$ cat src/rtl/em_pipe_stage.sv
// em_pipe_stage: EX/MEM pipeline register with valid/ready handshake,
// synchronous flush, optional 2-entry skid buffer and a qualified
// forwarding strobe for the hazard unit.
module em_pipe_stage #(
    parameter int DATA_W            = 32,
    parameter int PC_W              = 32,
    parameter int INSTR_W           = 32,
    parameter int REG_AW            = 5,
    parameter int SKID              = 1,
    parameter int ZERO_REG_SUPPRESS = 1
) (
    input  logic               Clk,
    input  logic               Rst_n,
    input  logic               flush,
    // execute side
    input  logic               e_valid,
    output logic               e_ready,
    input  logic [PC_W-1:0]    e_currPC,
    input  logic [INSTR_W-1:0] e_instruction,
    input  logic               e_writeBack,
    input  logic [REG_AW-1:0]  e_writeReg,
    input  logic [DATA_W-1:0]  e_ALUresult,
    input  logic [DATA_W-1:0]  e_data2,
    // memory side
    output logic               m_valid,
    input  logic               m_ready,
    output logic [PC_W-1:0]    m_currPC,
    output logic [INSTR_W-1:0] m_instruction,
    output logic               m_writeBack,
    output logic [REG_AW-1:0]  m_writeReg,
    output logic [DATA_W-1:0]  m_ALUresult,
    output logic [DATA_W-1:0]  m_data2,
    output logic               m_fwd_en
);

    // One pipeline entry; main register and skid share the same layout.
    typedef struct packed {
        logic [PC_W-1:0]    pc;
        logic [INSTR_W-1:0] instr;
        logic               wb;
        logic [REG_AW-1:0]  rg;
        logic [DATA_W-1:0]  alu;
        logic [DATA_W-1:0]  d2;
    } ent_t;

    ent_t w_in;
    ent_t r_main;
    logic w_zero_wr;
    logic w_in_xfer;
    logic w_out_xfer;

    // A write to register 0 is architecturally a no-op, so drop the enable
    // at capture time; downstream never sees a live write to x0.
    assign w_zero_wr = (ZERO_REG_SUPPRESS != 0) && (e_writeReg == '0);

    // Incoming entry assembled from the execute-side fields.
    always_comb begin
        w_in       = '0;
        w_in.pc    = e_currPC;
        w_in.instr = e_instruction;
        w_in.wb    = e_writeBack & ~w_zero_wr;
        w_in.rg    = e_writeReg;
        w_in.alu   = e_ALUresult;
        w_in.d2    = e_data2;
    end

    assign w_in_xfer  = e_valid & e_ready;
    assign w_out_xfer = m_valid & m_ready;

    generate
        if (SKID == 0) begin : g_single
            logic r_valid;

            // Ready passes straight through from the consumer; flush blocks
            // any capture during its cycle.
            assign e_ready = (m_ready | ~r_valid) & ~flush;
            assign m_valid = r_valid;

            // Single entry: valid tracks load/drain, payload only on load.
            always_ff @(posedge Clk or negedge Rst_n) begin
                if (!Rst_n) begin
                    r_valid <= 1'b0;
                    r_main  <= '0;
                end else begin
                    if (flush)
                        r_valid <= 1'b0;
                    else if (w_in_xfer)
                        r_valid <= 1'b1;
                    else if (w_out_xfer)
                        r_valid <= 1'b0;
                    if (w_in_xfer)
                        r_main <= w_in;
                end
            end
        end else begin : g_skid
            typedef enum logic [1:0] {
                ST_EMPTY = 2'd0,
                ST_ONE   = 2'd1,
                ST_FULL  = 2'd2
            } state_t;

            state_t r_state;
            state_t w_state_nx;
            ent_t   r_skid;
            logic   r_e_rdy;
            logic   w_ld_main;
            logic   w_ld_skid;
            logic   w_main_from_skid;
            logic   w_clr_skid;

            // Ready is registered so the backpressure path is cut; only
            // flush gates it combinationally.
            assign e_ready = r_e_rdy & ~flush;
            assign m_valid = (r_state != ST_EMPTY);

            // Next-state and load controls for the 2-entry FIFO.
            always_comb begin
                w_state_nx       = r_state;
                w_ld_main        = 1'b0;
                w_ld_skid        = 1'b0;
                w_main_from_skid = 1'b0;
                w_clr_skid       = 1'b0;
                if (flush) begin
                    w_state_nx = ST_EMPTY;
                    w_clr_skid = 1'b1;
                end else begin
                    case (r_state)
                        ST_EMPTY: begin
                            if (w_in_xfer) begin
                                w_state_nx = ST_ONE;
                                w_ld_main  = 1'b1;
                            end
                        end
                        ST_ONE: begin
                            if (w_in_xfer && w_out_xfer) begin
                                w_ld_main = 1'b1;
                            end else if (w_in_xfer) begin
                                w_state_nx = ST_FULL;
                                w_ld_skid  = 1'b1;
                            end else if (w_out_xfer) begin
                                w_state_nx = ST_EMPTY;
                            end
                        end
                        ST_FULL: begin
                            // e_ready is low here, so only a drain can happen.
                            if (w_out_xfer) begin
                                w_state_nx       = ST_ONE;
                                w_main_from_skid = 1'b1;
                                w_clr_skid       = 1'b1;
                            end
                        end
                        default: begin
                            w_state_nx = ST_EMPTY;
                        end
                    endcase
                end
            end

            // State register and registered ready.
            always_ff @(posedge Clk or negedge Rst_n) begin
                if (!Rst_n) begin
                    r_state <= ST_EMPTY;
                    r_e_rdy <= 1'b1;
                end else begin
                    r_state <= w_state_nx;
                    r_e_rdy <= (w_state_nx != ST_FULL);
                end
            end

            // Main payload: fresh input or promoted skid entry.
            always_ff @(posedge Clk or negedge Rst_n) begin
                if (!Rst_n)
                    r_main <= '0;
                else if (w_ld_main)
                    r_main <= w_in;
                else if (w_main_from_skid)
                    r_main <= r_skid;
            end

            // Skid payload: captures the overflow entry, cleared on promote/flush.
            always_ff @(posedge Clk or negedge Rst_n) begin
                if (!Rst_n)
                    r_skid <= '0;
                else if (w_ld_skid)
                    r_skid <= w_in;
                else if (w_clr_skid)
                    r_skid <= '0;
            end
        end
    endgenerate

    assign m_currPC      = r_main.pc;
    assign m_instruction = r_main.instr;
    assign m_writeBack   = r_main.wb;
    assign m_writeReg    = r_main.rg;
    assign m_ALUresult   = r_main.alu;
    assign m_data2       = r_main.d2;

    // Forward only a live, real register write.
    assign m_fwd_en = m_valid & m_writeBack & (m_writeReg != '0);

endmodule
$ cat config.mk
export PLATFORM = ihp-sg13g2
export DESIGN_NAME = em_pipe_stage
export DESIGN_NICKNAME = d
export VERILOG_FILES = /design/src/rtl/em_pipe_stage.sv
export SDC_FILE = /design/constraint.sdc
export NUM_CORES = 1
export LEC_CHECK = 0
export ABC_AREA = 1
export BUFFER_PORTS_ARGS = -buffer_cell sg13g2_buf_2
export CAP_MARGIN = 5
export CORE_UTILIZATION = 59
export CTS_CLUSTER_DIAMETER = 150
export DETAILED_ROUTE_END_ITERATION = 10
export HOLD_SLACK_MARGIN = 0.08
export PLACE_DENSITY = 0.87
export SLEW_MARGIN = 30
export SYNTH_ARGS = -nofsm -noshare
export SYNTH_HDL_FRONTEND = slang
export SYNTH_SLANG_ARGS = --single-unit
$ cat constraint.sdc
create_clock -name Clk -period 2.7 [get_ports Clk]
set_clock_uncertainty 0.2 [all_clocks]
set_input_delay 0.54 -clock Clk [delete_from_list [all_inputs] [get_ports Clk]]
set_output_delay 0.54 -clock Clk [all_outputs]
set_load 0.1 [all_outputs]
# ---- After elaboration in Yosys (flattened, before gate mapping)
# Cells that the tools add are included.
dict set report word_totals {
  reg_bits 271
  input_bits 139
  output_inout_bits 137
  wordCells 54
}
dict set report classes {
  eq_ne 3
  muxes 22
  bitwise_logic 8
  reduce_logical 7
}
# op count
set op_table {}
lappend op_table {{2-to-1 mux 134 bit} 4}
lappend op_table {{2-to-1 mux 2 bit} 6}
lappend op_table {{2-to-1 mux 1 bit} 10}
lappend op_table {{AND 1 bit} 6}
lappend op_table {{case mux 2 bit (3 select lines)} 1}
lappend op_table {{nonzero test 2 bit} 3}
lappend op_table {{zero test 5 bit} 1}
lappend op_table {{nonzero test 5 bit} 1}
lappend op_table {{equality test 2 x 1 -> 1 bit, second input constant} 1}
lappend op_table {{equality test 2 bit, second input constant} 1}
lappend op_table {{zero test 2 bit} 1}
lappend op_table {{!= test 2 bit, second input constant} 1}
lappend op_table {{NOT 1 bit} 2}
lappend op_table {{case mux 1 bit (2 select lines)} 1}
lappend op_table {{logical AND 1 bit} 1}

# ---- Depth between registers and ports, before layout
# Gate-level depths: netlist of the first run.
dict set report depth {
  depth_word 8
  ltp_mapped 11
  ltp_nobuf 7
}

# ---- Worst setup path after synthesis of the first run
# Ideal clock, no wire load.
dict set report synth_path {
  kind {reg2out}
  from {register g_skid.r_state[1]}
  to {output m_fwd_en}
  t_arrival_ns 1.357
  t_required_ns 1.960
  setup_slack_ns 0.603
  stages_incl_launch_ff 6
  n_path_buf 1
  path_cell_list {dfrbpq_1 -> buf_4 -> inv_1 -> nand2_1 -> nand2_1 -> a21oi_1}
}
dict set report synth_via {
  elab_chain_cells 3
}
# element line
set synth_rtl {}
lappend synth_rtl {{start, declared} 102} ;# state_t r_state;
lappend synth_rtl {{start signal, assigned} 165} ;# r_state <= w_state_nx;
lappend synth_rtl {{nonzero test 2 bit} 114} ;# assign m_valid = (r_state != ST_EMPTY);
lappend synth_rtl {{via m_valid} 25} ;# output logic m_valid,
lappend synth_rtl {{AND 1 bit (2 in series)} 200} ;# assign m_fwd_en = m_valid & m_writeBack & (m_writeReg != '0);
lappend synth_rtl {{end, declared} 33} ;# output logic m_fwd_en
# The timed path passes the listed nets, and every way through them passes these cells.

# ---- Final worst setup path of the first run
dict set report layout_path {
  from {input flush}
  to {register r_main (netlist bit m_currPC[14])}
}
dict set report layout_via {
  elab_chain_cells 8
  elab_cells_between_ends 11
  cone_classes {mux (6); bitwise (3); reduce/logical (2)}
}
# element line
set layout_rtl {}
lappend layout_rtl {{start, declared} 14} ;# input logic flush,
lappend layout_rtl {{NOT 1 bit} 113} ;# assign e_ready = r_e_rdy & ~flush;
lappend layout_rtl {{AND 1 bit} 113}
lappend layout_rtl {{AND 1 bit} 67} ;# assign w_in_xfer = e_valid & e_ready;
lappend layout_rtl {{logical AND 1 bit} 135} ;# if (w_in_xfer && w_out_xfer) begin
lappend layout_rtl {{2-to-1 mux 1 bit} 135}
lappend layout_rtl {{case mux 1 bit (2 select lines)} 127} ;# case (r_state)
lappend layout_rtl {{2-to-1 mux 1 bit} 123} ;# if (flush) begin
lappend layout_rtl {{2-to-1 mux 134 bit or nonzero test 2 bit (tied branches)} --}
lappend layout_rtl {{end signal, assigned} 175} ;# r_main <= w_in;
lappend layout_rtl {{end signal, assigned} 177} ;# r_main <= r_skid;
lappend layout_rtl {{end, declared} 47} ;# ent_t r_main;
# Several ways; a longest one is shown, not always the timed one.
# A chain may end at the register's enable or synchronous reset.

==> run summary, run 1 <==
Outcome -> finished clean
Worst min path class -> reg2reg
Post-cts resize count -> 0
H-tree levels -> 3
Worst slew margin -> 86.5%
Hold WS -> 0.0893 ns
Detailed router's first-iteration violation count -> 582
Sequential area share after synthesis -> 59.9%
Post-synth top cells -> 336 x nand2_1, 271 x dfrbpq_1, 139 x a21oi_1, 139 x inv_1, 138 x nor2_1
Share of post-route cells with drive strength above 1 -> 23.8%
Fin crit share -> 70.0%
DR top layer -> Metal5
Nets -> 1872
First-pass GRT wire length -> 69300 microns
Post-route ant nets -> 0
WL Metal3 -> 20200 microns
Largest family of logic cells by synthesized area -> simple AND/OR/NAND/NOR gates
Syn_nets -> 1460
GR Overflow Total -> 0
CP required -> 2.68 ns
RSZ-0062 raised after global routing -> no
Metal2 Wirelength -> 23300 microns
Synth area leaders -> dfrbpq_1 60%, nand2_1 11%, a21oi_1 5.7%
Critical Path Fanout Max -> 8
Largest net degree at the start of global routing -> 9
Clock root buffer -> buf_8
Final worst path period need -> 1.89 ns
Drt wl/cell -> 25.8 microns
Post-synth cell types -> 20
Syn Inst Count -> 1321
Vias after detailed routing -> 10100
Port bufs -> 275
Die Wd -> 229 microns
Most common cell in the netlist -> nand2_1
Setup-failing EPs final -> 0
LEAKAGE -> 829 nW
Post-CTS Setup Inserts -> 0
Final hold vios -> 0
Multiplexer share of the synthesized area -> 0%
Vias in the first global route -> 10400
Gpl congestion -> 0.557
Pre-Repair DR Iteration Count -> 4
Area leader, netlist -> dfrbpq_1
Post-synthesis area per instance -> 16.8 sq um
Worst-path cell chain -> buf_2 > inv_1 > nand4_1 > buf_1 > buf_1 > buf_1 > buf_1 > nor2_1 > a21oi_1 > nand2_1
Slowest cell on the critical path -> nand4_1
Cell Pwr Density -> 421 mW/mm^2
Area of the multi-input gates -> 0.00683 sq mm
Cell Rows -> 50
Non-Filler Cell Area, Final -> 0.0267 sq mm
Reg area -> 0.0133 sq mm
Synth Warn # -> 1
Cts bufs inserted -> 43
Routed WL -> 44800 microns
Initial antenna violation count -> 0
Peak supply drop -> 0.0111 V
Worst Path Buf+Inv -> 6
CP Class -> in2reg
GRT Overall Usage -> 11.1%
I/O pins -> 276
Cts hold-fix bufs -> 0
Area Overhead vs Synth -> 20.4%
Total power -> 11.2 mW
DRC Markers -> 0
TritonCTS clock tree -> built
Critical path endpoint category -> flip-flop
# diodes -> 0
Vias per cell -> 5.79
Cell family with the largest share of critical-path delay -> buffers and inverters
Fin util -> 73.0%
Main flop type after synthesis -> dfrbpq_1
MaxCap Viol Count -> 0
Initial Utilization -> 60.6%
Flops & latches, synth -> 271
CORE AREA -> 0.0366 sq mm
Clock transition at path regs -> 0.02 ns
Least-Margin Pin Slew -> 0.339 ns
Worst skew pair latency -> 0.30 ns
Die Footprint -> 0.0524 sq mm
N_taps -> 0
Worst path arrival time -> 1.87 ns
Xor/xnor share of the synthesized area -> 0%
Die H -> 229 microns
Slowest stage delay, CP -> 0.29 ns
Post-Route Setup TNS -> 0 ns
Routed wl Metal4 -> 1260 microns
Critical Path Start Type -> input pin
Most common cell on crit path -> buf_1
Share of the synthesized area in the top cell type -> 59.9%
Placed Instance Area -> 0.0247 sq mm
F_max -> 529 MHz
Filler cell count in the final layout -> 1505
Cell Area, Synth -> 0.0222 sq mm
Post-synthesis simple-gate area fraction -> 19.6%
Clock Tree Buf Depth -> 3
Final slew viol count -> 0
Compound-gate portion of the synthesized area -> 11.2%
DP Wirelength -> 35000 microns
Clock sink count -> 271
Number of max-fanout violations in the final report -> 0
## metrics by stage
stage          instances  worst slack [ns]
2_1_floorplan       1321             0.603
3_3_place_gp        1688             0.615
3_5_place_dp        1688             0.507
4_1_cts             1738             0.815
5_1_grt             1738             0.696
6_report            1738             0.810
## path summary, 6_finish.rpt
| kind | startpoint | cells after the start | endpoint | slack, ns |
|---|---|---|---|---|
| min reg2reg | m_instruction[11] | 2 | m_instruction[11] | 0.09 |
| max in group asynchronous | Rst_n | 5 | g_skid.r_skid[126] | 1.31 |
| min | m_instruction[11] | 2 | m_instruction[11] | 0.09 |
| max reg2reg | g_skid.r_state[0] | 9 | m_currPC[14] | 0.91 |
| max | flush | 10 | m_currPC[14] | 0.81 |
| min in group asynchronous | Rst_n | 2 | g_skid.r_skid[64] | 0.46 |
## logic make-up (layout without fill, tap and decap cells)
logic type      count (synthesis)  in the layout
compound gates                273            273
flops                         271            271
simple gates                  559            559
buf+inv                       218            635
## area by class of cell
| cell class | instances | area share (%) |
|---|---|---|
| Timing Repair Buffer | 443 | 14.1 |
| Clock inverter | 1 | 0.0204 |
| Inverter | 142 | 2.93 |
| Sequential cell | 271 | 49.8 |
| Clock buffer | 49 | 7.59 |
| Multi-Input combinational cell | 832 | 25.6 |
## metal layers
| layer | vias up | GRT usage, % |
|---|---|---|
| Metal5 | - | 0 |
| Metal4 | 2 | 0 |
| Metal3 | 244 | 17.8 |
| Metal2 | 4647 | 27.5 |
| Metal1 | 5171 | - |
## registers in the layout, indices dropped and copies added, names as in the netlist
| name | count |
|---|---|
| m_instruction | 32 |
| m_writeBack | 1 |
| m_data2 | 32 |
| g_skid.r_skid | 134 |
| m_ALUresult | 32 |
| m_writeReg | 5 |
| g_skid.r_state | 2 |
| g_skid.r_e_rdy | 1 |
| m_currPC | 32 |
## where the power goes
group | internal, mW | switching, mW | total (mW)
registers | 5.82 | 0.127 | 5.95
logic | 0.358 | 1.38 | 1.74
clock network | 2.39 | 1.17 | 3.56
total | 8.57 | 2.68 | 11.2
## placed cells by master (no fill, tap or decap), types with 2 or more instances in the layout
cell,n
inv_1,140
buf_1,157
nor2_1,138
nor2_2,2
buf_2,284
nand2_1,336
nand2_2,72
dfrbpq_1,271
o21ai_1,134
nand3_1,7
buf_16,40
inv_2,2
a21oi_1,139
buf_8,11
## worst register-to-register path, stage delays in order (launching register included)
cell and delay [ns]:
dfrbpq_1 0.18, inv_1 0.08, nand4_1 0.32, buf_1 0.22, buf_1 0.15, buf_1 0.16, buf_1 0.16, nor2_1 0.08
a21oi_1 0.05, nand2_1 0.06
No activity file was read; power rests on OpenSTA's default activity.
==> run 2: changes to the inputs <==
--- a/config.mk
+++ b/config.mk
@@ -8,11 +8,11 @@
 export ABC_AREA = 1
 export BUFFER_PORTS_ARGS = -buffer_cell sg13g2_buf_2
 export CAP_MARGIN = 5
-export CORE_UTILIZATION = 59
+export CORE_UTILIZATION = 55
 export CTS_CLUSTER_DIAMETER = 150
 export DETAILED_ROUTE_END_ITERATION = 10
 export HOLD_SLACK_MARGIN = 0.08
-export PLACE_DENSITY = 0.87
+export PLACE_DENSITY = 0.82
 export SLEW_MARGIN = 30
 export SYNTH_ARGS = -nofsm -noshare
 export SYNTH_HDL_FRONTEND = slang
==> constraint.sdc (replaced) <==
create_clock -name Clk -period 1.8 [get_ports Clk]
set_clock_uncertainty 0.2 [all_clocks]
set_input_delay 0.36 -clock Clk [delete_from_list [all_inputs] [get_ports Clk]]
set_output_delay 0.36 -clock Clk [all_outputs]
set_load 0.1 [all_outputs]
==> run summary, run 2 (synthesis gave the netlist of run 1 again) <==
Cell Rows -> 52 (+4.0%)
DP Wirelength -> 35800 microns (+2.4%)
First-pass GRT wire length -> 80500 microns (+16%)
Detailed router's first-iteration violation count -> 884 (+52%)
Routed WL -> 52700 microns (+18%)
LEAKAGE -> 904 nW (+8.9%)
Top reg by flops -> g_skid.r_skid
Commonest non-fill, non-tap cell in the layout -> nand2_1
F_max -> 608 MHz
Post-Route Setup TNS -> 0 ns (unchanged)
Worst slew margin -> 89.6% (+3.2 points)
Area Overhead vs Synth -> 32.4%
Clock Tree Buf Depth -> 3 (unchanged)
Initial antenna violation count -> 0 (unchanged)
Critical Path Start Type -> flip-flop
N_taps -> 0 (unchanged)
Worst-path cell chain -> inv_1 > nand2_1 > nand2_1 > a21oi_2 > buf_2
Hold depth -> 2 (unchanged)
CP Class -> reg2out
Critical Path Fanout Max -> 6 (-2)
Vias in the first global route -> 11200 (+8.0%)
Final setup margin -> 0.155 ns (-0.655 ns)
Post-cts resize count -> 0 (unchanged)
Clock transition at path regs -> 0.03 ns (about the same)
Most common cell on crit path -> nand2_1
Gpl congestion -> 0.544 (-2.3%)
Worst r2r dst -> m_currPC[0]
Filler cell count in the final layout -> 1525 (+1.3%)
Slowest cell on the critical path -> dfrbpq_1
Number of max-fanout violations in the final report -> 0 (unchanged)
R2R depth -> 8 (-1)
Post-route ant nets -> 0 (unchanged)
# diodes -> 0 (unchanged)
Share of post-route cells with drive strength above 1 -> 24.7% (+0.97 points)
Drt wl/cell -> 27.9 microns (+8.3%)
Largest net degree at the start of global routing -> 9 (unchanged)
GR Overflow Total -> 0 (unchanged)
Die H -> 236 microns (+3.0%)
Final hold vios -> 0 (unchanged)
Cell family with the largest share of critical-path delay -> buffers and inverters
MaxCap Viol Count -> 0 (unchanged)
Nets -> 2022 (+8.0%)
Reg area -> 0.0133 sq mm (unchanged)
Number of flip-flops in the largest register -> 134 (unchanged)
Slowest stage delay, CP -> 0.23 ns (-0.06 ns)
Post-CTS Setup Inserts -> 0 (unchanged)
Port bufs -> 275 (unchanged)
Die Wd -> 236 microns (+3.0%)
Worst min path class -> reg2reg
Worst Path Buf+Inv -> 2 (-4)
CORE AREA -> 0.0393 sq mm (+7.6%)
Fin crit share -> 91.4%
Final slew viol count -> 0 (unchanged)
DRC Markers -> 0 (unchanged)
DP Cell Count -> 1703 (+0.89%)
Worst path arrival time -> 1.08 ns (-0.79 ns)
Placed Instance Area -> 0.0251 sq mm (+1.8%)
GRT Overall Usage -> 12.4% (+1.2 points)
Worst skew pair latency -> 0.30 ns (about the same)
Worst slack, placed -> 0.0433 ns (-0.464 ns)
FF-to-FF Start -> g_skid.r_state[0]
Peak supply drop -> 0.0185 V (+66%)
Clock sink count -> 271 (unchanged)
Reg-to-reg slack, setup -> 0.23 ns (-0.68 ns)
Initial Utilization -> 56.3% (-4.3 points)
I/O pins -> 276 (unchanged)
RSZ-0062 raised after global routing -> no
Fin cells -> 1888 (+8.6%)
Hold EP -> m_ALUresult[28]
Vias after detailed routing -> 11100 (+11%)
Least-Margin Pin Slew -> 0.260 ns (-0.0794 ns)
Vias per cell -> 5.89 (+1.8%)
Clock root buffer -> buf_8
Pre-Repair DR Iteration Count -> 5 (+1)
Outcome -> finished clean
Cts bufs inserted -> 43 (unchanged)
Most frequent cells in the layout -> 336 x nand2_1, 312 x buf_2, 271 x dfrbpq_1
Final worst path period need -> 1.64 ns
Critical path endpoint category -> output pin
Setup-failing EPs final -> 0 (unchanged)
Non-Filler Cell Area, Final -> 0.0293 sq mm (+9.9%)
Cell Pwr Density -> 587 mW/mm^2 (+39%)
H-tree levels -> 3 (unchanged)
Die Footprint -> 0.0556 sq mm (+6.1%)
HP Start -> m_ALUresult[28]
Area of the multi-input gates -> 0.00684 sq mm (about the same)
CP required -> 1.24 ns (-1.44 ns)
TritonCTS clock tree -> built
## run 2: worst register-to-register path: stages (launching register included)
cell and delay (ns):
dfrbpq_1 0.19, inv_1 0.08, nand4_1 0.24, buf_4 0.18, buf_1 0.17, buf_1 0.18, nor2_1 0.10, a21oi_1 0.06
nand2_1 0.06
## run 2: what timing repair did
action / in CTS / in global routing
hold endpoints to repair: 262 / 0
hold buffers: 135 / 0
endpoints found under the setup margin: 0 / 0
## run 2: layer usage
metal	vias up	GRT usage, %	wire length [microns]
Metal1	5490	-	-
Metal4	2	0.329	2420
Metal2	5175	32.3	28600
Metal5	-	0	27
Metal3	458	18.3	21700
## run 2: worst max path at each step
stage | from | cells after the start | endpoint
2_1_floorplan | flush | 11 | m_ALUresult[10]
3_3_place_gp | flush | 9 | m_currPC[0]
3_5_place_dp | m_ready | 11 | g_skid.r_skid[46]
4_1_cts | g_skid.r_state[1] | 5 | m_fwd_en
5_1_grt | g_skid.r_state[1] | 5 | m_fwd_en
6_report | g_skid.r_state[1] | 5 | m_fwd_en
## run 2: final cells by class
| type | count | area share (%) |
|---|---|---|
| inverter | 142 | 2.67 |
| clock buffer | 49 | 6.91 |
| sequential | 271 | 45.3 |
| multi-input combinational | 832 | 23.3 |
| timing repair buffer | 593 | 21.8 |
| clock inverter | 1 | 0.0186 |
## run 2: power by group
part / internal, mW / switching (mW) / total, mW
Clock: 3.58 / 1.81 / 5.39
Sequential: 8.73 / 0.203 / 8.94
Combinational: 0.733 / 2.16 / 2.89
## run 2: stage by stage
| step | util, % | hold WS [ns] | power, mW |
|---|---|---|---|
| floorplan | - | 0.0767 | 10.9 |
| global placement | 63.8 | 0.0817 | 11.6 |
| detailed placement | 63.8 | 0.0833 | 11.6 |
| CTS | 74.6 | 0.0862 | 17.2 |
| global route | 74.6 | 0.0944 | 17.6 |
| finish | 74.6 | 0.0910 | 17.2 |
==> run 3: changes to the inputs <==
--- a/config.mk
+++ b/config.mk
@@ -8,11 +8,11 @@
 export ABC_AREA = 1
 export BUFFER_PORTS_ARGS = -buffer_cell sg13g2_buf_2
 export CAP_MARGIN = 5
-export CORE_UTILIZATION = 55
+export CORE_UTILIZATION = 50
 export CTS_CLUSTER_DIAMETER = 150
 export DETAILED_ROUTE_END_ITERATION = 10
 export HOLD_SLACK_MARGIN = 0.08
-export PLACE_DENSITY = 0.82
+export PLACE_DENSITY = 0.79
 export SLEW_MARGIN = 30
 export SYNTH_ARGS = -nofsm -noshare
 export SYNTH_HDL_FRONTEND = slang
==> constraint.sdc (replaced) <==
create_clock -name Clk -period 1.5 [get_ports Clk]
set_clock_uncertainty 0.2 [all_clocks]
set_input_delay 0.3 -clock Clk [delete_from_list [all_inputs] [get_ports Clk]]
set_output_delay 0.3 -clock Clk [all_outputs]
set_load 0.1 [all_outputs]
==> run summary, run 3 (synthesis gave the netlist of run 1 again) <==
Clock root buffer -> buf_8
Initial Utilization -> 50.7% (-5.6 points)
Cell Pwr Density -> 687 mW/mm^2 (+17%)
CP required -> 1.45 ns (+0.21 ns)
Vias per cell -> 5.75 (-2.5%)
Area of the multi-input gates -> 0.00685 sq mm (+0.21%)
Pre-Repair DR Iteration Count -> 5 (unchanged)
Reg area -> 0.0133 sq mm (about the same)
Setup-failing EPs final -> 0 (unchanged)
Placed Instance Area -> 0.0258 sq mm (+2.8%)
Vias in the first global route -> 11400 (+1.7%)
Number of flip-flops in the largest register -> 134 (unchanged)
Final setup margin -> 0.0400 ns (-0.115 ns)
N_taps -> 0 (unchanged)
I/O pins -> 276 (unchanged)
Die Wd -> 246 microns (+4.2%)
Final slew viol count -> 0 (unchanged)
Die Footprint -> 0.0603 sq mm (+8.5%)
Final worst path period need -> 1.46 ns
DP Wirelength -> 36700 microns (+2.6%)
Area Overhead vs Synth -> 36.0%
Cell Rows -> 55 (+5.8%)
Hold EP -> m_instruction[26]
GRT Overall Usage -> 11.4% (-1.0 points)
First-pass GRT wire length -> 81400 microns (+1.1%)
Critical Path Start Type -> input pin
Worst skew pair latency -> 0.30 ns (about the same)
Non-Filler Cell Area, Final -> 0.0301 sq mm (+2.8%)
Hold depth -> 2 (unchanged)
R2R depth -> 10 (+2)
F_max -> 685 MHz
# diodes -> 0 (unchanged)
Drt wl/cell -> 27.6 microns (-1.2%)
Nets -> 2040 (+0.89%)
RSZ-0062 raised after global routing -> no
Peak supply drop -> 0.0131 V (-29%)
Commonest non-fill, non-tap cell in the layout -> nand2_1
Outcome -> finished clean
Port bufs -> 275 (unchanged)
Vias after detailed routing -> 11000 (-1.6%)
Number of max-fanout violations in the final report -> 0 (unchanged)
Clock Tree Buf Depth -> 3 (unchanged)
Post-route ant nets -> 0 (unchanged)
Detailed router's first-iteration violation count -> 727 (-18%)
Post-Route Setup TNS -> 0 ns (unchanged)
Clock transition at path regs -> 0.03 ns (about the same)
Critical path endpoint category -> flip-flop
Worst r2r dst -> m_instruction[1]
Least-Margin Pin Slew -> 0.269 ns (+0.00919 ns)
Worst path arrival time -> 1.41 ns (+0.33 ns)
Cts bufs inserted -> 43 (unchanged)
Total power -> 20.7 mW (+20%)
DRC Markers -> 0 (unchanged)
HP Start -> m_instruction[26]
Most frequent cells in the layout -> 333 x nand2_1, 324 x buf_2, 270 x dfrbpq_1
Initial antenna violation count -> 0 (unchanged)
Routed wl Metal4 -> 2170 microns (-10%)
Top reg by flops -> g_skid.r_skid
Routed WL -> 52600 microns (-0.23%)
Fin crit share -> 97.3%
Gpl congestion -> 0.562 (+3.3%)
Reg-to-reg slack, setup -> 0.09 ns (-0.14 ns)
FF-to-FF Start -> g_skid.r_state[0]
Filler cell count in the final layout -> 1863 (+22%)
LEAKAGE -> 1140 nW (+26%)
CP Class -> in2reg
Die H -> 246 microns (+4.2%)
H-tree levels -> 3 (unchanged)
CORE AREA -> 0.0437 sq mm (+11%)
MaxCap Viol Count -> 0 (unchanged)
Metal2 Wirelength -> 28200 microns (-1.1%)
Clock sink count -> 271 (unchanged)
Worst slack, placed -> -0.103 ns (-0.146 ns)
Share of post-route cells with drive strength above 1 -> 27.2% (+2.5 points)
GR Overflow Total -> 0 (unchanged)
Hold WS -> 0.0867 ns (-0.00432 ns)
Final hold vios -> 0 (unchanged)
Critical Path Fanout Max -> 7 (+1)
Worst slew margin -> 89.3% (-0.37 points)
WL Metal3 -> 22200 microns (+2.2%)
TritonCTS clock tree -> built
Worst min path class -> reg2reg
Largest net degree at the start of global routing -> 9 (unchanged)
[run 3: metal layers]
layer | global-route usage (%) | vias to the layer above | part of all wire, %
Metal5 | 0 | - | 0
Metal4 | 0.675 | 0 | 4.1
Metal3 | 16.7 | 341 | 42
Metal2 | 29.5 | 5093 | 54
Metal1 | - | 5518 | -
[run 3: metrics by stage]
stage                     utilization (%)  instances
after floorplan                         -       1321
after global placement               59.0       1715
after detailed placement             59.0       1717
after CTS                            68.9       1904
after global routing                 69.0       1906
final                                69.0       1906
[run 3: how the worst max path moves through the flow]
stage | start | to | slack [ns] | cells after the start
after floorplan | flush | m_writeReg[2] | -0.17 | 11
after global placement | m_ready | g_skid.r_skid[87] | -0.006 | 9
after detailed placement | flush | m_data2[6] | -0.10 | 10
after CTS | m_ready | g_skid.r_skid[88] | 0.008 | 8
after global routing | m_ready | g_skid.r_skid[88] | 0.006 | 8
final | m_ready | g_skid.r_skid[77] | 0.04 | 9
[run 3: what timing repair did]
item,in CTS,in global routing
setup endpoints to repair,1,50
hold endpoints to repair,271,0
hold buffers,137,0
pin swaps,0,3
setup buffers,0,2
resized for setup,2,10
[run 3: worst max-delay path, cell delays in order]
cell and delay, ns:
buf_2 0.07, dlygate4sd3_1 0.38, nand3_1 0.06, and2_1 0.10, nand2_2 0.08, buf_8 0.12, buf_8 0.09, buf_8 0.08
o21ai_1 0.13
[run 3: power by group]
| part | internal, mW | switching [mW] | total, mW |
|---|---|---|---|
| sequential | 10.5 | 0.242 | 10.7 |
| clock | 4.30 | 2.15 | 6.45 |
| combinational | 0.933 | 2.59 | 3.52 |
[run 3: cell type report]
class,count,share of cell area [%]
inverter,142,2.60
multi-input combinational,832,22.7
timing repair buffer,611,23.9
clock inverter,1,0.0181
sequential,271,44.0
clock buffer,49,6.72
